--- config.mk ---
export PLATFORM = asap7
export DESIGN_NAME = uart_frame_parser_flat
export DESIGN_NICKNAME = d
export VERILOG_FILES = /design/src/rtl/uart_frame_parser_if.sv /design/src/rtl/uart_frame_parser.sv /design/src/flat_wrapper.sv
export SDC_FILE = /design/constraint.sdc
export NUM_CORES = 1
export LEC_CHECK = 0
export BUFFER_PORTS_ARGS = -buffer_cell BUFx2_ASAP7_75t_R
export CAP_MARGIN = 20
export CORE_ASPECT_RATIO = 1.5
export CORE_MARGIN = 2
export CORE_UTILIZATION = 35
export CORNER = BC
export DETAILED_ROUTE_END_ITERATION = 10
export PLACE_DENSITY = 0.57
export SYNTH_ARGS = -nofsm -noshare
export SYNTH_HDL_FRONTEND = slang
export SYNTH_SLANG_ARGS = --single-unit
--- constraint.sdc ---
# times in ps, capacitances in fF
create_clock -name clk -period 530 [get_ports clk]
set_clock_uncertainty 5 [all_clocks]
set_input_delay 26.5 -clock clk [delete_from_list [all_inputs] [get_ports clk]]
set_output_delay 26.5 -clock clk [all_outputs]
set_load 1 [all_outputs]
--- src/rtl/uart_frame_parser_if.sv ---
// Receive-side byte stream feeding the frame parser: one byte per rx_vld strobe.
interface uart_frame_parser_if;
    logic [7:0] rx_data;
    logic       rx_vld;

    modport master (output rx_data, output rx_vld);
    modport slave  (input  rx_data, input  rx_vld);
endinterface

--- src/rtl/uart_frame_parser.sv ---
// Frame parser for HEAD0 HEAD1 TYPE payload[2*N_FIELDS] SUM byte streams.
// The payload is collected in a shadow buffer and published to field_data
// only after the checksum matches. An inter-byte gap watchdog aborts stalled frames.
module uart_frame_parser #(
    parameter int unsigned N_FIELDS    = 4,
    parameter logic [7:0]  HEAD0       = 8'hFF,
    parameter logic [7:0]  HEAD1       = 8'hAA,
    parameter logic [7:0]  FRAME_TYPE  = 8'h51,
    parameter int unsigned TIMEOUT_CYC = 50000
) (
    input  logic                      clk,
    input  logic                      rst,
    input  logic                      cnt_clr,
    uart_frame_parser_if.slave        rx,
    output logic [N_FIELDS*16-1:0]    field_data,
    output logic                      frame_upd,
    output logic                      busy,
    output logic [31:0]               good_cnt,
    output logic [31:0]               sum_err_cnt,
    output logic [31:0]               tout_err_cnt
);

    localparam int unsigned NB = 2 * N_FIELDS;
    localparam int unsigned IW = (NB > 1) ? $clog2(NB) : 1;
    localparam int unsigned GW = (TIMEOUT_CYC > 2) ? $clog2(TIMEOUT_CYC) : 1;
    localparam int unsigned DW = N_FIELDS * 16;

    typedef enum logic [2:0] {
        S_IDLE,
        S_HDR1,
        S_TYPE,
        S_PAYLOAD,
        S_CHKSUM
    } state_t;

    state_t          state_q, state_d;
    logic [IW-1:0]   idx_q, idx_d;
    logic [7:0]      acc_q, acc_d;
    logic [GW-1:0]   gap_q, gap_d;
    logic [DW-1:0]   shadow_q, shadow_d;
    logic [DW-1:0]   field_q, field_d;
    logic            upd_q, upd_d;
    logic            busy_q, busy_d;
    logic [31:0]     good_q, good_d;
    logic [31:0]     sum_err_q, sum_err_d;
    logic [31:0]     tout_q, tout_d;
    logic            good_inc, sum_inc, tout_inc;

    // Saturating increment; clear wins over a same-cycle increment.
    function automatic logic [31:0] cnt_next(input logic [31:0] v, input logic inc,
                                             input logic clr);
        if (clr)
            return 32'd0;
        else if (inc && (v != 32'hFFFF_FFFF))
            return v + 32'd1;
        else
            return v;
    endfunction

    // Next-state, datapath and watchdog decisions for one clock.
    always_comb begin
        state_d  = state_q;
        idx_d    = idx_q;
        acc_d    = acc_q;
        gap_d    = gap_q;
        shadow_d = shadow_q;
        field_d  = field_q;
        upd_d    = 1'b0;
        good_inc = 1'b0;
        sum_inc  = 1'b0;
        tout_inc = 1'b0;

        if (rx.rx_vld) begin
            // A byte always resets the gap watchdog, even on the timeout cycle.
            gap_d = '0;
            case (state_q)
                S_IDLE: begin
                    if (rx.rx_data == HEAD0) state_d = S_HDR1;
                end
                S_HDR1: begin
                    if (rx.rx_data == HEAD1)      state_d = S_TYPE;
                    else if (rx.rx_data != HEAD0) state_d = S_IDLE;
                end
                S_TYPE: begin
                    if (rx.rx_data == FRAME_TYPE) begin
                        state_d = S_PAYLOAD;
                        acc_d   = rx.rx_data;
                        idx_d   = '0;
                    end else begin
                        state_d = S_IDLE;
                    end
                end
                S_PAYLOAD: begin
                    shadow_d[{idx_q, 3'b000} +: 8] = rx.rx_data;
                    acc_d = acc_q + rx.rx_data;
                    idx_d = idx_q + IW'(1);
                    if (idx_q == IW'(NB - 1)) state_d = S_CHKSUM;
                end
                S_CHKSUM: begin
                    if (rx.rx_data == acc_q) begin
                        field_d  = shadow_q;
                        upd_d    = 1'b1;
                        good_inc = 1'b1;
                    end else begin
                        sum_inc  = 1'b1;
                    end
                    state_d = S_IDLE;
                end
                default: state_d = S_IDLE;
            endcase
        end else if (state_q != S_IDLE) begin
            if (gap_q == GW'(TIMEOUT_CYC - 1)) begin
                state_d  = S_IDLE;
                gap_d    = '0;
                tout_inc = 1'b1;
            end else begin
                gap_d = gap_q + GW'(1);
            end
        end

        busy_d    = (state_d != S_IDLE);
        good_d    = cnt_next(good_q, good_inc, cnt_clr);
        sum_err_d = cnt_next(sum_err_q, sum_inc, cnt_clr);
        tout_d    = cnt_next(tout_q, tout_inc, cnt_clr);
    end

    // Parser FSM and all registered outputs.
    always_ff @(posedge clk) begin
        if (rst) begin
            state_q   <= S_IDLE;
            idx_q     <= '0;
            acc_q     <= '0;
            gap_q     <= '0;
            shadow_q  <= '0;
            field_q   <= '0;
            upd_q     <= 1'b0;
            busy_q    <= 1'b0;
            good_q    <= '0;
            sum_err_q <= '0;
            tout_q    <= '0;
        end else begin
            state_q   <= state_d;
            idx_q     <= idx_d;
            acc_q     <= acc_d;
            gap_q     <= gap_d;
            shadow_q  <= shadow_d;
            field_q   <= field_d;
            upd_q     <= upd_d;
            busy_q    <= busy_d;
            good_q    <= good_d;
            sum_err_q <= sum_err_d;
            tout_q    <= tout_d;
        end
    end

    assign field_data   = field_q;
    assign frame_upd    = upd_q;
    assign busy         = busy_q;
    assign good_cnt     = good_q;
    assign sum_err_cnt  = sum_err_q;
    assign tout_err_cnt = tout_q;

endmodule

--- src/flat_wrapper.sv ---
// flat-port wrapper written by rule: the top's interface ports become plain ports
module uart_frame_parser_flat 
#(
    parameter int unsigned N_FIELDS    = 4,
    parameter logic [7:0]  HEAD0       = 8'hFF,
    parameter logic [7:0]  HEAD1       = 8'hAA,
    parameter logic [7:0]  FRAME_TYPE  = 8'h51,
    parameter int unsigned TIMEOUT_CYC = 50000
)
  (clk, rst, cnt_clr, field_data, frame_upd, busy, good_cnt, sum_err_cnt, tout_err_cnt, rx_rx_data, rx_rx_vld);
  uart_frame_parser_if rx_i ();
  input  logic clk;
  input  logic rst;
  input  logic cnt_clr;
  output logic [N_FIELDS*16-1:0] field_data;
  output logic frame_upd;
  output logic busy;
  output logic [31:0] good_cnt;
  output logic [31:0] sum_err_cnt;
  output logic [31:0] tout_err_cnt;
  input wire logic [$bits(rx_i.rx_data)-1:0] rx_rx_data;
  input wire logic [$bits(rx_i.rx_vld)-1:0] rx_rx_vld;
  assign rx_i.rx_data = rx_rx_data;
  assign rx_i.rx_vld = rx_rx_vld;
  uart_frame_parser #(.N_FIELDS(N_FIELDS), .HEAD0(HEAD0), .HEAD1(HEAD1), .FRAME_TYPE(FRAME_TYPE), .TIMEOUT_CYC(TIMEOUT_CYC)) u_core (.clk(clk), .rst(rst), .cnt_clr(cnt_clr), .rx(rx_i), .field_data(field_data), .frame_upd(frame_upd), .busy(busy), .good_cnt(good_cnt), .sum_err_cnt(sum_err_cnt), .tout_err_cnt(tout_err_cnt));
endmodule
==> reports/results.ini, run 1 <==
[routing]
postRouteAntennaNets=0
wl_mm=3.87
via_per_inst=7.17
avgRoutedWirePerCell_um=2.32
vias=12000
first_iter_violations=301
drc=0
drt_first_pass_iters=4

[finish]
areaGrowthSynthToFinish_pct=11.6
fin_util=0.396
fin_cells=1672
fill_cells=2417
nets=1477
drive_above_1_share=0.327
antenna_cells=0

[synth]
yosys.cell_types.count=39
syn_inst=1344
synth_flop_cell=DFFHQNx1
netlist_area_um2=173
synth_nets=1358
synth-seq-area-share=0.433
async_reset_ff_frac=0
synth_seq_cells=256
synth_warnings=1
avgSynthCellArea_um2=0.128

[cts]
cts_tree=built
cts_setup_buffers=0
clk_latency_ps=65
clock_tree.buffer_depth=3
post_cts_resized=0
path_clk_slew_ps=18
cts_hold_buf=15
cts_buffers=15
cts_sinks=256
h-tree-depth=1
cts_root_buffer=BUFx8

[die]
ioPinCount=174
core-area_um2=487
num_rows=100
die_w_um=22.1
dieArea_um2=690
start_util=0.354
die_h_um=31.2

[grt]
grt_max_degree=81
grt_pass1_wl_mm=5.93
gr-usage-all-layers=0.0649
grt.overflow.total=0
grt_pass1_vias=10900

[power]
total_power_uw=1380
power.leakage_uw=0.126
ir_drop_mv=2.80
p_per_area_nw_per_um2=7170

[place]
finalWeightedCongestion=0.554
io_buffer_count=173
dpl.cell_count=1631
dp_hpwl_mm=2.77

[hold_path]
hp-class=in2reg

[sta]
hold_viol=0
timing.final.crit_share=0.647
slew_violations=0
layout_min_cycle_time_ps=343
slew_headroom=0.229
fin_setup_tns_ps=0
tightest_slew_ps=247
setup_viol_count_final=0
rsz0062_at_grt=no
max_freq_ghz=2.92

[status]
status=complete, no violations

[worst_setup_path]
start_kind=flop
endpoint_kind=flop
crit_fanout=80
arrival_ps=393
cp.required_ps=580
critical_path_class=reg2reg

[flow_run]
maxCapViolCount=0

==> critical path, cell delays in order (launching register included) <==
cell and delay (ps):
DFFHQNx1 54, INVx1 21, AND4x1 32, AND3x4 39, AND3x1 65, AO21x1 21, OA211x2 19
==> worst paths after layout <==
check / start / endpoint / slack (ps) / depth (start not counted)
min: rst / u_core.idx_q[1]$_SDFFE_PP0P_ / 5 / 3
max reg2reg: u_core.state_q[2]$_SDFF_PP0_ / u_core.good_cnt[19]$_SDFFE_PP0P_ / 187 / 6
max: u_core.state_q[2]$_SDFF_PP0_ / u_core.good_cnt[19]$_SDFFE_PP0P_ / 187 / 6
min reg2reg: u_core.tout_err_cnt[31]$_SDFFE_PP0P_ / u_core.tout_err_cnt[31]$_SDFFE_PP0P_ / 34 / 1
==> cell families after synthesis <==
kind of cell	count (synthesis)	share of synthesized area
simple gates	462	0.252
buf+inv	310	0.0953
compound gates	279	0.186
flops	256	0.433
xor+xnor	29	0.0269
fa+ha+maj	8	0.00693
==> Yosys cell counts (3+ instances only) <==
cell type / number / area [µm²]
NAND2x1: 154 / 13.5
AND3x1: 61 / 5.34
OR5x1: 21 / 2.45
OR3x1: 63 / 5.51
AOI221x1: 3 / 0.612
NOR3x1: 8 / 1.28
OAI21x1: 37 / 4.32
BUFx2: 82 / 5.98
OR4x2: 4 / 0.467
NOR2x1: 22 / 1.92
MAJx2: 6 / 0.787
BUFx3: 5 / 0.437
XNOR2x2: 19 / 3.05
AND2x2: 24 / 2.10
XOR2x2: 10 / 1.60
NAND3x1: 6 / 0.962
AOI211x1: 4 / 0.700
OA211x2: 148 / 17.3
AND4x1: 12 / 1.22
AO21x1: 37 / 3.24
AND5x1: 8 / 0.933
AO22x1: 3 / 0.394
DFFHQNx1: 256 / 74.6
OR2x2: 19 / 1.66
OA21x2: 22 / 2.25
INVx1: 220 / 9.62
AOI21x1: 17 / 1.98
OR2x4: 3 / 0.350
OA31x2: 3 / 0.656
OR4x1: 54 / 5.51
==> power breakdown <==
part	switching (µW)	internal, µW
logic	27.9	12.9
clock network	273	337
registers	1.80	729
==> per-stage QoR <==
| step | hold slack, ps | cell area (µm²) | setup slack, ps |
|---|---|---|---|
| after CTS | 1.89 | 193 | 219 |
| after global placement | 32.6 | 185 | 209 |
| final | 5.20 | 193 | 187 |
| after global routing | 5.65 | 193 | 178 |
| after floorplan | 30.2 | 173 | 261 |
| after detailed placement | 33.5 | 185 | 208 |
==> registers in the layout, summed over array words and instances (netlist names) <==
| name | flops |
|---|---|
| u_core.state_q | 3 |
| u_core.tout_err_cnt | 32 |
| u_core.gap_q | 16 |
| u_core.busy | 1 |
| u_core.good_cnt | 32 |
| u_core.field_data | 64 |
| u_core.sum_err_cnt | 32 |
| u_core.shadow_q | 64 |
| u_core.acc_q | 8 |
| u_core.frame_upd | 1 |
| u_core.idx_q | 3 |
==> area by class of cell <==
| class | instances | area (µm²) | area share |
|---|---|---|---|
| Inverter | 220 | 9.64 | 0.0500 |
| Multi-Input combinational cell | 778 | 81.6 | 0.424 |
| Clock buffer | 22 | 6.18 | 0.0321 |
| Sequential cell | 256 | 74.6 | 0.387 |
| Clock inverter | 4 | 0.642 | 0.00333 |
| Timing Repair Buffer | 192 | 14.1 | 0.0733 |
| Tap cell | 200 | 5.83 | 0.0303 |
==> layout by cell type (no fill, tap or decap), types with 4 or more instances in the layout <==
| master | count |
|---|---|
| BUFx16f | 12 |
| NAND2x1 | 154 |
| AND2x2 | 24 |
| AOI21x1 | 17 |
| OA211x2 | 148 |
| AND5x1 | 8 |
| XNOR2x2 | 19 |
| OR4x1 | 54 |
| XOR2x2 | 10 |
| AOI211x1 | 4 |
| INVx1 | 219 |
| DFFHQNx1 | 256 |
| MAJx2 | 6 |
| OA21x2 | 22 |
| OR2x2 | 19 |
| OAI21x1 | 37 |
| OR3x1 | 63 |
| NOR2x1 | 22 |
| NAND3x1 | 6 |
| NOR3x1 | 8 |
| OR5x1 | 21 |
| BUFx2 | 188 |
| AND4x1 | 12 |
| AO21x1 | 37 |
| OR4x2 | 4 |
| AND3x1 | 60 |
==> routing by layer <==
layer	GRT usage	routed length, µm	vias up
M7	0	0	-
M6	0	0	0
M5	0.0123	81	0
M4	0.0203	346	78
M3	0.131	1850	537
M2	0.152	1590	6593
M1	-	-	4787
Power figures use the tool's default switching activity.
==> run 2: changes to the inputs <==
--- a/config.mk
+++ b/config.mk
@@ -12,7 +12,7 @@
 export CORE_UTILIZATION = 35
 export CORNER = BC
 export DETAILED_ROUTE_END_ITERATION = 10
-export PLACE_DENSITY = 0.57
+export PLACE_DENSITY = 0.59
 export SYNTH_ARGS = -nofsm -noshare
 export SYNTH_HDL_FRONTEND = slang
 export SYNTH_SLANG_ARGS = --single-unit
==> constraint.sdc (replaced) <==
# times in ps, capacitances in fF
create_clock -name clk -period 310 [get_ports clk]
set_clock_uncertainty 5 [all_clocks]
set_input_delay 15.5 -clock clk [delete_from_list [all_inputs] [get_ports clk]]
set_output_delay 15.5 -clock clk [all_outputs]
set_load 1 [all_outputs]
==> run 2 against run 1 <==
Power grew 71%. Die area is the same. Via count grew 1.5%. Non-clock buffer count grew 26. Worst setup slack lost 150 ps. Sequential cell count is the same. Largest cell class unchanged. Global-route usage is essentially flat. Maximum frequency grew 25%.
==> reports/results.ini, run 2 (synthesis gave the netlist of run 1 again) <==
[die]
die_w_um=22.1  ; unchanged
num_rows=100  ; unchanged
start_util=0.354  ; unchanged
dieArea_um2=690  ; unchanged
core-area_um2=487  ; unchanged
die_h_um=31.2  ; unchanged
ioPinCount=174  ; unchanged

[routing]
wl_m4_um=357  ; +3.2%
postRouteAntennaNets=0  ; unchanged
first_iter_violations=255  ; -15%
wl_mm=3.87  ; -0.15%
drc=0  ; unchanged
via_per_inst=7.17  ; about the same
avgRoutedWirePerCell_um=2.28  ; -1.7%
vias=12200  ; +1.5%
m2_length_mm=1.59  ; -0.38%
m3_length_mm=1.83  ; -1.4%
drt_first_pass_iters=4  ; unchanged

[status]
status=complete, no violations

[worst_setup_path]
endpoint_kind=flop
cp_num_buf_inv=0  ; -1
cp.required_ps=362  ; -217 ps
cp_common_cell=OR4x1
max_stage_delay_ps=49  ; -16 ps
arrival_ps=327  ; -66 ps
cp_slowest_cell=DFFHQNx1
start_kind=flop
crit_chain=OR4x1 > OR5x1 > OR4x1 > AND4x1 > NAND3x1 > AND3x1
critical-path-top-delay-family=simple AND/OR/NAND/NOR gates
critical_path_class=reg2reg
crit_fanout=12  ; -85%

[power]
swShare=0.221  ; +0.00188
combPwrFrac=0.032  ; +0.002
p_clk_frac=0.439  ; -0.003
p_per_area_nw_per_um2=12100  ; +69%
ir_drop_mv=4.55  ; +62%
power.leakage_uw=0.128  ; +2.0%
p_switching_uw=523  ; +72%
intPower_uw=1840  ; +71%
pwr-share-seq=0.529  ; about the same

[cts]
cts_setup_buffers=0  ; unchanged
h-tree-depth=1  ; unchanged
cts_tree=built
cts_sinks=256  ; unchanged
clock_tree.buffer_depth=3  ; unchanged
clk_latency_ps=66  ; about the same
cts_root_buffer=BUFx8
path_clk_slew_ps=14  ; -4 ps
cts_buffers=15  ; unchanged
post_cts_resized=0  ; unchanged

[finish]
fin_util=0.400  ; +0.00440
areaGrowthSynthToFinish_pct=12.9
mostFrequentLayoutCell=DFFHQNx1
antenna_cells=0  ; unchanged
layout_common_cells=DFFHQNx1, INVx1, BUFx2
drive_above_1_share=0.339  ; +0.0117
nets=1503  ; +1.8%

[sta]
hold_viol=0  ; unchanged
layout_min_cycle_time_ps=275  ; -68.3 ps
slew_violations=0  ; unchanged
fin_setup_tns_ps=0  ; unchanged
setup_viol_count_final=0  ; unchanged
timing.final.crit_share=0.886  ; +0.239
tightest_slew_ps=105  ; -142 ps
rsz0062_at_grt=no
slew_headroom=0.673  ; +0.444
max_freq_ghz=3.64  ; +25%

[grt]
grt_pass1_vias=11000  ; +1.3%
grt.overflow.total=0  ; unchanged
grt_pass1_wl_mm=5.92  ; -0.29%
grt_max_degree=56  ; -31%
gr-usage-all-layers=0.0647  ; -0.000260

[place]
finalWeightedCongestion=0.569  ; +2.7%
dp_hpwl_mm=2.80  ; +1.1%
io_buffer_count=173  ; unchanged

[hold_path]
hp-class=in2reg

[flow_run]
maxCapViolCount=0  ; unchanged

-- run 2: cell count changes in the layout (fill, tap and decap cells not counted), sizes merged --
cell / previous run / this run
BUF: 214 / 241
CKINVDC: 1 / 0
-- run 2: power groups by stage --
stage / Sequential (µW) / Combinational, µW / Clock, µW
after floorplan: 1290 / 58.4 / 0
after global placement: 1290 / 71.4 / 0
after detailed placement: 1290 / 71.6 / 0
after CTS: 1250 / 76.9 / 1050
after global routing: 1250 / 80.0 / 1090
final: 1250 / 75.8 / 1040
-- run 2: worst paths after layout --
path,startpoint,to,slack (ps),depth (start not counted)
worst min register to register,u_core.tout_err_cnt[31]$_SDFFE_PP0P_,u_core.tout_err_cnt[31]$_SDFFE_PP0P_,34,1
worst max-delay path,u_core.sum_err_cnt[4]$_SDFFE_PP0P_,u_core.sum_err_cnt[22]$_SDFFE_PP0P_,35,6
worst min-delay path,cnt_clr,u_core.sum_err_cnt[26]$_SDFFE_PP0P_,4,4
worst max register to register,u_core.sum_err_cnt[4]$_SDFFE_PP0P_,u_core.sum_err_cnt[22]$_SDFFE_PP0P_,35,6
-- run 2: cell type report --
cell class,instances,area [µm²]
sequential,256,74.6
multi-input combinational,778,81.6
fill,2375,292
inverter,220,9.64
tap,200,5.83
clock buffer,23,6.14
timing repair buffer,218,16.5
clock inverter,3,0.481
-- run 2: layer usage --
| layer | track usage | share of wire |
|---|---|---|
| M6 | 0 | 0 |
| M4 | 0.0203 | 0.092 |
| M7 | 0 | 0 |
| M5 | 0.0132 | 0.025 |
| M2 | 0.152 | 0.41 |
| M3 | 0.130 | 0.47 |
-- run 2: per-stage QoR --
step / cells / hold slack (ps) / total power [µW] / worst slack, ps / area [µm²]
floorplan: 1344 / 19.2 / 1350 / 40.8 / 173
global placement: 1654 / 32.8 / 1360 / 35.7 / 187
detailed placement: 1654 / 33.8 / 1360 / 32.1 / 187
CTS: 1698 / 0.0576 / 2380 / 35.7 / 195
global route: 1698 / 3.61 / 2410 / 27.7 / 195
finish: 1698 / 3.94 / 2360 / 35.3 / 195
-- run 2: tightest hold or removal path, delay by kind of cell --
family / cells / cell delay (ps)
buffers and inverters: 2 / 23
AND/OR/NAND/NOR: 2 / 45
-- run 2: what timing repair did --
action                                  in CTS  in global routing
hold buffers                                18                  0
endpoints found under the setup margin       0                  0
hold endpoints to repair                   100                  0
==> run 3: changes to the inputs <==
--- a/config.mk
+++ b/config.mk
@@ -8,11 +8,12 @@
 export BUFFER_PORTS_ARGS = -buffer_cell BUFx2_ASAP7_75t_R
 export CAP_MARGIN = 20
 export CORE_ASPECT_RATIO = 1.5
-export CORE_MARGIN = 2
+export CORE_MARGIN = 1
 export CORE_UTILIZATION = 35
 export CORNER = BC
 export DETAILED_ROUTE_END_ITERATION = 10
 export PLACE_DENSITY = 0.59
+export RECOVER_POWER = 25
 export SYNTH_ARGS = -nofsm -noshare
 export SYNTH_HDL_FRONTEND = slang
 export SYNTH_SLANG_ARGS = --single-unit
==> constraint.sdc (replaced) <==
# times in ps, capacitances in fF
create_clock -name clk -period 310 [get_ports clk]
set_clock_uncertainty 5 [all_clocks]
set_input_delay 0 -clock clk [delete_from_list [all_inputs] [get_ports clk]]
set_output_delay 0 -clock clk [all_outputs]
set_load 1 [all_outputs]
==> run 3 against run 2 <==
Maximum frequency shrank 2.3%. Sequential power is essentially flat. Register-to-register slack lost 7 ps. Combinational power grew 4.4%. Sequential share of layout area shrank 0.13 points. Clock-buffer cell count shrank 2. Non-clock buffer count grew 16. Cell count grew 0.94%. Worst hold slack lost 2.2 ps. Global-route usage grew 1.0 points. Utilization is essentially flat. Clock power shrank 7%.
==> reports/results.ini, run 3 (synthesis gave the netlist of run 1 again) <==
[sta]
rsz0062_at_grt=no
setup_ws_ps=28.8  ; -6.59 ps
slew_violations=0  ; unchanged
slew_headroom=0.472  ; -0.201
max_freq_ghz=3.56  ; -2.3%
hold_viol=0  ; unchanged
fin_setup_tns_ps=0  ; unchanged
layout_min_cycle_time_ps=281  ; +6.59 ps
setup_viol_count_final=0  ; unchanged
timing.final.crit_share=0.907  ; +0.0212
tightest_slew_ps=169  ; +64.3 ps

[grt]
grt_pass1_vias=11200  ; +1.7%
grt_max_degree=88  ; +57%
gr-usage-all-layers=0.0747  ; +0.0100
grt.overflow.total=0  ; unchanged
grt_pass1_wl_mm=5.85  ; -1.1%

[status]
status=complete, no violations

[die]
start_util=0.353  ; -0.00106
dieArea_um2=588  ; -15%
ioPinCount=174  ; unchanged
die_w_um=20.1  ; -9.0%
core-area_um2=488  ; +0.30%
num_rows=100  ; unchanged
die_h_um=29.2  ; -6.4%

[cts]
cts_tree=built
cts_hold_buf=35  ; +17
post_cts_resized=0  ; unchanged
cts_root_buffer=BUFx8
clock_tree.buffer_depth=3  ; unchanged
cts_setup_buffers=0  ; unchanged
cts_sinks=256  ; unchanged
path_clk_slew_ps=21  ; +7 ps
cts_buffers=15  ; unchanged
h-tree-depth=1  ; unchanged
clk_latency_ps=66  ; about the same

[power]
swShare=0.231  ; +0.00985
ir_drop_mv=4.40  ; -3.3%
intPower_uw=1770  ; -3.9%
power.leakage_uw=0.128  ; about the same
total_power_uw=2300  ; -2.7%
combPwrFrac=0.034  ; +0.002
p_clk_frac=0.423  ; -0.016
p_per_area_nw_per_um2=11800  ; -3.0%
pwr-share-seq=0.543  ; +0.014
p_switching_uw=531  ; +1.7%

[finish]
mostFrequentLayoutCell=DFFHQNx1
fin_util=0.400  ; about the same
drive_above_1_share=0.346  ; +0.00698
antenna_cells=0  ; unchanged
nets=1519  ; +1.1%
fill_cells=2334  ; -1.7%
areaGrowthSynthToFinish_pct=13.3
layout_common_cells=DFFHQNx1, INVx1, BUFx2
fin_cells=1714  ; +0.94%

[routing]
via_per_inst=7.14  ; -0.42%
drc=0  ; unchanged
avgRoutedWirePerCell_um=2.19  ; -4.0%
vias=12200  ; +0.52%
postRouteAntennaNets=0  ; unchanged
wl_mm=3.75  ; -3.1%
drt_first_pass_iters=4  ; unchanged
first_iter_violations=239  ; -6.3%

[worst_setup_path]
cp-startpoint=u_core.sum_err_cnt[4]$_SDFFE_PP0P_
arrival_ps=333  ; +6 ps
endpoint_kind=flop
critical-path-top-delay-family=simple AND/OR/NAND/NOR gates
critical_path_class=reg2reg
cp_slowest_cell=DFFHQNx1
r2r-start=u_core.sum_err_cnt[4]$_SDFFE_PP0P_
crit_chain=OR4x1 > OR5x1 > OR4x1 > AND4x1 > BUFx3 > NAND2x1 > AND3x1
start_kind=flop
cp.required_ps=362  ; about the same
cp_num_buf_inv=1  ; +1
crit_fanout=11  ; -1
max_stage_delay_ps=49  ; about the same
cp_common_cell=OR4x1

[place]
dpl.cell_count=1653  ; -0.060%
dp_hpwl_mm=2.62  ; -6.5%
place_ws_ps=30.7  ; -1.42 ps
finalWeightedCongestion=0.557  ; -2.1%
io_buffer_count=173  ; unchanged

[hold_path]
hp-start=rx_rx_data[7]
hp-class=in2reg

[flow_run]
maxCapViolCount=0  ; unchanged

-- run 3: stage by stage --
step | hold WS [ps] | area (µm²)
detailed placement | 21.2 | 187
global placement | 21.5 | 187
global route | 0.893 | 195
CTS | 0.586 | 195
floorplan | 3.73 | 173
finish | 1.76 | 195
-- run 3: per-layer routing --
metal / global-route usage / wire (µm) / up-vias
M1: - / - / 4871
M2: 0.175 / 1520 / 6698
M3: 0.156 / 1850 / 598
M4: 0.0181 / 299 / 71
M5: 0.0141 / 75 / 0
M6: 0 / 0 / 0
M7: 0 / 0 / -
-- run 3: worst min-delay path: cells and delay by family --
kind | cells | cell delay, ps
buf+inv | 4 | 61
compound gates | 1 | 24
-- run 3: final cells by class --
| class | instances | area, µm² | share of cell area |
|---|---|---|---|
| flip-flops and latches | 256 | 74.6 | 0.382 |
| inverters | 220 | 9.64 | 0.0493 |
| well taps | 200 | 5.83 | 0.0298 |
| clock buffers | 21 | 5.35 | 0.0274 |
| clock inverters | 5 | 0.860 | 0.00440 |
| repair buffers | 234 | 17.6 | 0.0898 |
| multi-input cells | 778 | 81.6 | 0.417 |
-- run 3: power groups by stage --
stage | clock (µW) | combinational, µW | sequential (µW)
finish | 972 | 79.1 | 1250
global route | 1020 | 83.2 | 1250
CTS | 989 | 79.9 | 1250
detailed placement | 0 | 71.6 | 1290
global placement | 0 | 71.3 | 1290
floorplan | 0 | 58.4 | 1290
-- run 3: path summary, 6_finish.rpt --
check        slack (ps)                                    to  cells after the start
min                   2      u_core.shadow_q[55]$_SDFFE_PP0P_                      5
max                  29   u_core.sum_err_cnt[19]$_SDFFE_PP0P_                      7
min reg2reg          34  u_core.tout_err_cnt[31]$_SDFFE_PP0P_                      1
max reg2reg          29   u_core.sum_err_cnt[19]$_SDFFE_PP0P_                      7
